## src/rtl/mult_div_pkg.sv

```systemverilog
// Shared types and constants for the iterative HI/LO multiply/divide unit.
package mult_div_pkg;

    typedef enum logic [1:0] {
        MULT  = 2'b00,
        MULTU = 2'b01,
        DIV   = 2'b10,
        DIVU  = 2'b11
    } op_t;

    typedef enum logic [1:0] {
        IDLE,
        RUN,
        FINISH
    } state_t;

    // Divide by zero yields LO = all ones; replicated to the unit's WIDTH.
    localparam logic DIV0_LO_BIT = 1'b1;

endpackage

```

## src/rtl/mult_div.sv

```systemverilog
// Iterative MULT/MULTU/DIV/DIVU unit owning the architectural HI/LO registers.
// Shift-add multiply and restoring divide share one 2*WIDTH accumulator.
module mult_div
    import mult_div_pkg::*;
#(
    parameter int unsigned WIDTH = 32
) (
    input  logic             clk,
    input  logic             reset,
    input  logic             start,
    input  logic [1:0]       op,
    input  logic [WIDTH-1:0] SrcA,
    input  logic [WIDTH-1:0] SrcB,
    input  logic             mthi,
    input  logic             mtlo,
    output logic             busy,
    output logic             done,
    output logic [WIDTH-1:0] hi,
    output logic [WIDTH-1:0] lo
);

    localparam int unsigned CW = $clog2(WIDTH) + 1;

    state_t             state, state_next;
    op_t                op_q;
    logic [CW-1:0]      cnt;
    logic [2*WIDTH-1:0] acc, acc_step, prod;
    logic [WIDTH-1:0]   opnd, orig_a;
    logic               res_neg, rem_neg, div0;

    logic               signed_op;
    logic [WIDTH-1:0]   abs_a, abs_b;

    logic [WIDTH:0]     sum;
    logic [WIDTH-1:0]   addend, diff;
    logic [WIDTH:0]     rem_shift;
    logic               ge;

    logic [WIDTH-1:0]   quot, rem, res_hi, res_lo;

    // Counter holds WIDTH-1 during the last RUN cycle; it reaches WIDTH on entry to FINISH.
    always_comb begin
        state_next = state;
        case (state)
            IDLE:    if (start) state_next = RUN;
            RUN:     if (cnt == CW'(WIDTH - 1)) state_next = FINISH;
            FINISH:  state_next = IDLE;
            default: state_next = IDLE;
        endcase
    end

    always_ff @(posedge clk) begin
        if (!reset) state <= IDLE;
        else        state <= state_next;
    end

    always_comb begin
        signed_op = (op == MULT) || (op == DIV);
        abs_a     = (signed_op && SrcA[WIDTH-1]) ? -SrcA : SrcA;
        abs_b     = (signed_op && SrcB[WIDTH-1]) ? -SrcB : SrcB;
    end

    // One iteration: multiply adds into the upper half then shifts right;
    // divide shifts left and subtracts the divisor when it fits.
    always_comb begin
        addend    = '0;
        sum       = '0;
        rem_shift = '0;
        diff      = '0;
        ge        = 1'b0;
        acc_step  = acc;
        if (op_q == MULT || op_q == MULTU) begin
            addend   = acc[0] ? opnd : '0;
            sum      = {1'b0, acc[2*WIDTH-1:WIDTH]} + {1'b0, addend};
            acc_step = {sum, acc[WIDTH-1:1]};
        end else begin
            rem_shift = {acc[2*WIDTH-1:WIDTH], acc[WIDTH-1]};
            ge        = rem_shift[WIDTH] || (rem_shift[WIDTH-1:0] >= opnd);
            diff      = rem_shift[WIDTH-1:0] - opnd;
            if (ge) acc_step = {diff, acc[WIDTH-2:0], 1'b1};
            else    acc_step = {rem_shift[WIDTH-1:0], acc[WIDTH-2:0], 1'b0};
        end
    end

    always_comb begin
        prod   = res_neg ? -acc : acc;
        quot   = acc[WIDTH-1:0];
        rem    = acc[2*WIDTH-1:WIDTH];
        res_hi = prod[2*WIDTH-1:WIDTH];
        res_lo = prod[WIDTH-1:0];
        if (op_q == DIV || op_q == DIVU) begin
            if (div0) begin
                res_hi = orig_a;
                res_lo = {WIDTH{DIV0_LO_BIT}};
            end else begin
                res_hi = rem_neg ? -rem : rem;
                res_lo = res_neg ? -quot : quot;
            end
        end
    end

    always_ff @(posedge clk) begin
        if (!reset) begin
            cnt     <= '0;
            acc     <= '0;
            opnd    <= '0;
            orig_a  <= '0;
            op_q    <= MULT;
            res_neg <= 1'b0;
            rem_neg <= 1'b0;
            div0    <= 1'b0;
            hi      <= '0;
            lo      <= '0;
            busy    <= 1'b0;
            done    <= 1'b0;
        end else begin
            busy <= (state_next != IDLE);
            done <= (state == FINISH);
            case (state)
                IDLE: begin
                    if (start) begin
                        op_q    <= op_t'(op);
                        cnt     <= '0;
                        orig_a  <= SrcA;
                        res_neg <= signed_op && (SrcA[WIDTH-1] ^ SrcB[WIDTH-1]);
                        rem_neg <= signed_op && SrcA[WIDTH-1];
                        div0    <= (SrcB == '0);
                        if (op[1]) begin
                            opnd <= abs_b;
                            acc  <= {{WIDTH{1'b0}}, abs_a};
                        end else begin
                            opnd <= abs_a;
                            acc  <= {{WIDTH{1'b0}}, abs_b};
                        end
                    end else begin
                        if (mthi) hi <= SrcA;
                        if (mtlo) lo <= SrcA;
                    end
                end
                RUN: begin
                    acc <= acc_step;
                    cnt <= cnt + CW'(1);
                end
                FINISH: begin
                    hi <= res_hi;
                    lo <= res_lo;
                end
                default: ;
            endcase
        end
    end

endmodule

```

## config.mk

```make
export PLATFORM = asap7
export DESIGN_NAME = mult_div
export DESIGN_NICKNAME = d
export VERILOG_FILES = /design/src/rtl/mult_div_pkg.sv /design/src/rtl/mult_div.sv
export SDC_FILE = /design/constraint.sdc
export NUM_CORES = 1
export LEC_CHECK = 0
export BUFFER_PORTS_ARGS = -buffer_cell BUFx2_ASAP7_75t_R
export CELL_PAD_IN_SITES_DETAIL_PLACEMENT = 0
export CELL_PAD_IN_SITES_GLOBAL_PLACEMENT = 1
export CORE_MARGIN = 0.75
export CORE_UTILIZATION = 49
export CORNER = BC
export DETAILED_ROUTE_END_ITERATION = 8
export PLACE_DENSITY_LB_ADDON = 0.1
export SYNTH_ARGS = -nofsm -noshare
export SYNTH_HDL_FRONTEND = slang
export SYNTH_SLANG_ARGS = --single-unit
```

## constraint.sdc

```tcl
# times in ps, capacitances in fF
create_clock -name clk -period 445 [get_ports clk]
set_input_delay 22.25 -clock clk [delete_from_list [all_inputs] [get_ports clk]]
set_output_delay 22.25 -clock clk [all_outputs]
set_load 2 [all_outputs]
```

==> impl_metrics.json <==
{
  "period_needed_ps": 406.0,
  "wirelength_m2_mm": 3.484,
  "coreArea_sq_um": 621.1,
  "via_per_inst": 9.172,
  "rsz0062_at_grt": "false",
  "crit_path_start_kind": "flip-flop",
  "grtUsageTotal_pct": 15.59,
  "syn_nets": 2725,
  "slew_headroom_pct": 14.04,
  "num_rows": 92,
  "dr_wl_m3_mm": 4.838,
  "crit_arrival_ps": 462,
  "leakage_uw": 0.2389,
  "maxCapViolations": 0,
  "port_buffers": 136,
  "syn_avg_cell_area_sq_um": 0.1157,
  "diodes": 0,
  "synthCells": 2653,
  "drt-initial-drc-count": 654,
  "path_class": "flip-flop to flip-flop",
  "dieHeight_microns": 26.53,
  "clkLatencyLatePin_ps": 67,
  "cp_max_fo": 73,
  "path_clk_slew_ps": 16,
  "status": "finished, final reports clean",
  "ys_ff_latch": 206,
  "fillers": 3407,
  "cts_tree": "done",
  "area_growth_pct": 4.803,
  "ys.flop_type": "DFFHQNx1",
  "cp-end-kind": "flip-flop",
  "clockBufferDepth": 3,
  "r2r_cells": 11,
  "worst_slew_pin_slew_ps": 275.1,
  "die_w_microns": 26.53,
  "final_nets": 2763,
  "cp.required_ps": 501,
  "cts_made_buffers": 14,
  "drive_gt1_share_pct": 45.79,
  "async_flop_share_pct": 0,
  "seq_area_frac_synth_pct": 19.57,
  "hold_class": "input pin to flip-flop",
  "final-setup-viol-count": 0,
  "report.final.slew_viol_count": 0,
  "grt_max_degree": 112,
  "pin_count": 137,
  "globalplace.congestion": 0.6441,
  "wl_per_cell_microns": 3.294,
  "htreeDepth": 1,
  "cts_sinks": 206,
  "top_layer": "M6",
  "max_freq_mhz": 2463,
  "fin_crit_sh_pct": 91.23,
  "dr_total_vias": 26440,
  "synth_cell_types": 40,
  "dp_hpwl_mm": 7.048,
  "start_util_pct": 49.42,
  "dieArea_sq_um": 703.7,
  "wl_mm": 9.497,
  "grt-ovfl-total": 0,
  "power_density_nw_per_um2": 7644,
  "grt_pass1_wl_mm": 13.53,
  "route.m4.wl_microns": 979,
  "p_total_uw": 2459,
  "syn_area_sq_um": 306.9,
  "cts-root-buf": "BUFx8",
  "drt_first_pass_iters": 4,
  "vdd_drop_max_mv": 3.128,
  "grt_pass1_vias": 22170,
  "ant_nets": 0,
  "hold_viol_final": 0,
  "fin_skew_ps": 7.349,
  "yosysWarnings": 1,
  "fin_tns_setup_ps": 0,
  "hold_depth": 3,
  "drc": 0,
  "cts_setup_buffers": 0
}
cell usage after synthesis (29+ instances only):
master	n	area share, %
OR2x2	84	2.4
BUFx2	221	5.2
AND4x1	41	1.4
NAND2x1	203	5.8
AO32x1	29	1.1
AO21x1	210	6.0
INVx1	200	2.9
OA211x2	256	9.7
DFFHQNx1	206	20
AND2x2	146	4.2
NOR2x1	123	3.5
OR3x1	135	3.8
MAJx2	30	1.3
OR4x1	31	1.0
XOR2x2	33	1.7
OA21x2	123	4.1
AND3x1	105	3.0
XNOR2x2	259	14
OAI21x1	33	1.3
AO22x1	54	2.3
metal layers:
metal | GRT usage (%) | vias to the layer above
M3 | 33.70 | 1925
M7 | 0 | -
M6 | 0 | 0
M4 | 2.989 | 194
M5 | 2.065 | 2
M1 | - | 9399
M2 | 36.22 | 14920
critical path: stages (launching register included):
cell      delay, ps
DFFHQNx2         44
BUFx6f           23
BUFx3            61
NOR2x1           14
XNOR2x2          30
AND2x2           16
AO21x1           19
AO21x1           16
AO32x1           23
AO21x1           17
XOR2x2           23
AO221x1          17
cells in the final DEF, fill, tap and decap left out, types with 104 or more instances in the layout:
master,synthesis,final
DFFHQNx1,206,203
INVx1,200,199
BUFx2,221,182
XNOR2x2,259,259
NOR2x1,123,123
NAND2x1,203,203
AND2x2,146,146
OR3x1,135,134
AO21x1,210,210
AND3x1,105,104
OA211x2,256,256
OA21x2,123,123
layout make-up:
type / count / area, sq um / share of cell area (%)
sequential: 206 / 60.11 / 18.69
clock buffer: 21 / 5.905 / 1.836
tap: 184 / 5.365 / 1.668
clock inverter: 3 / 0.4666 / 0.1450
inverter: 200 / 8.763 / 2.724
timing repair buffer: 246 / 19.29 / 5.996
multi-input combinational: 2023 / 221.8 / 68.94
registers in the layout, indices dropped and copies added, names as in the netlist:
signal	flops
acc	64
hi	32
lo	32
opnd	32
orig_a	32
cnt	6
state	2
busy	1
div0	1
done	1
op_q	1
rem_neg	1
res_neg	1
power breakdown:
part           switching (uW)  internal [uW]  total [uW]
sequential               71.0            756         827
combinational             462            507         969
clock                     285            378         663
worst paths after layout:
| path | startpoint | to | slack, ps |
|---|---|---|---|
| max | acc[0] | acc[62] | 39 |
| min | SrcA[26] | orig_a[26] | 2 |
| max reg2reg | acc[0] | acc[62] | 39 |
| min reg2reg | cnt[5] | state[1] | 40 |
per-stage QoR:
stage,hold slack [ps],area (sq um),setup slack (ps),utilization (%),instances
2_1_floorplan,33.33,306.9,112.6,-,2653
3_3_place_gp,39.03,312.0,62.12,50.23,2813
3_5_place_dp,40.84,312.0,58.13,50.23,2813
4_1_cts,0.4012,321.7,59.92,51.80,2883
5_1_grt,1.156,321.7,47.46,51.80,2883
6_report,1.769,321.7,39.02,51.80,2883
kinds of logic after synthesis:
group           Yosys count  synth area share [%]
simple gates            906                 26.61
compound gates          794                 29.03
buf+inv                 424                 8.184
xor+xnor                292                 15.26
flops                   206                 19.57
fa+ha+maj                31                 1.349
repair_timing:
action | 4_1_cts | 5_1_grt
hold endpoints to repair | 60 | 0
setup endpoints to repair | 0 | 0
gates resized for setup | 0 | 0
hold buffers | 46 | 0
No activity file was read; power rests on OpenSTA's default activity.
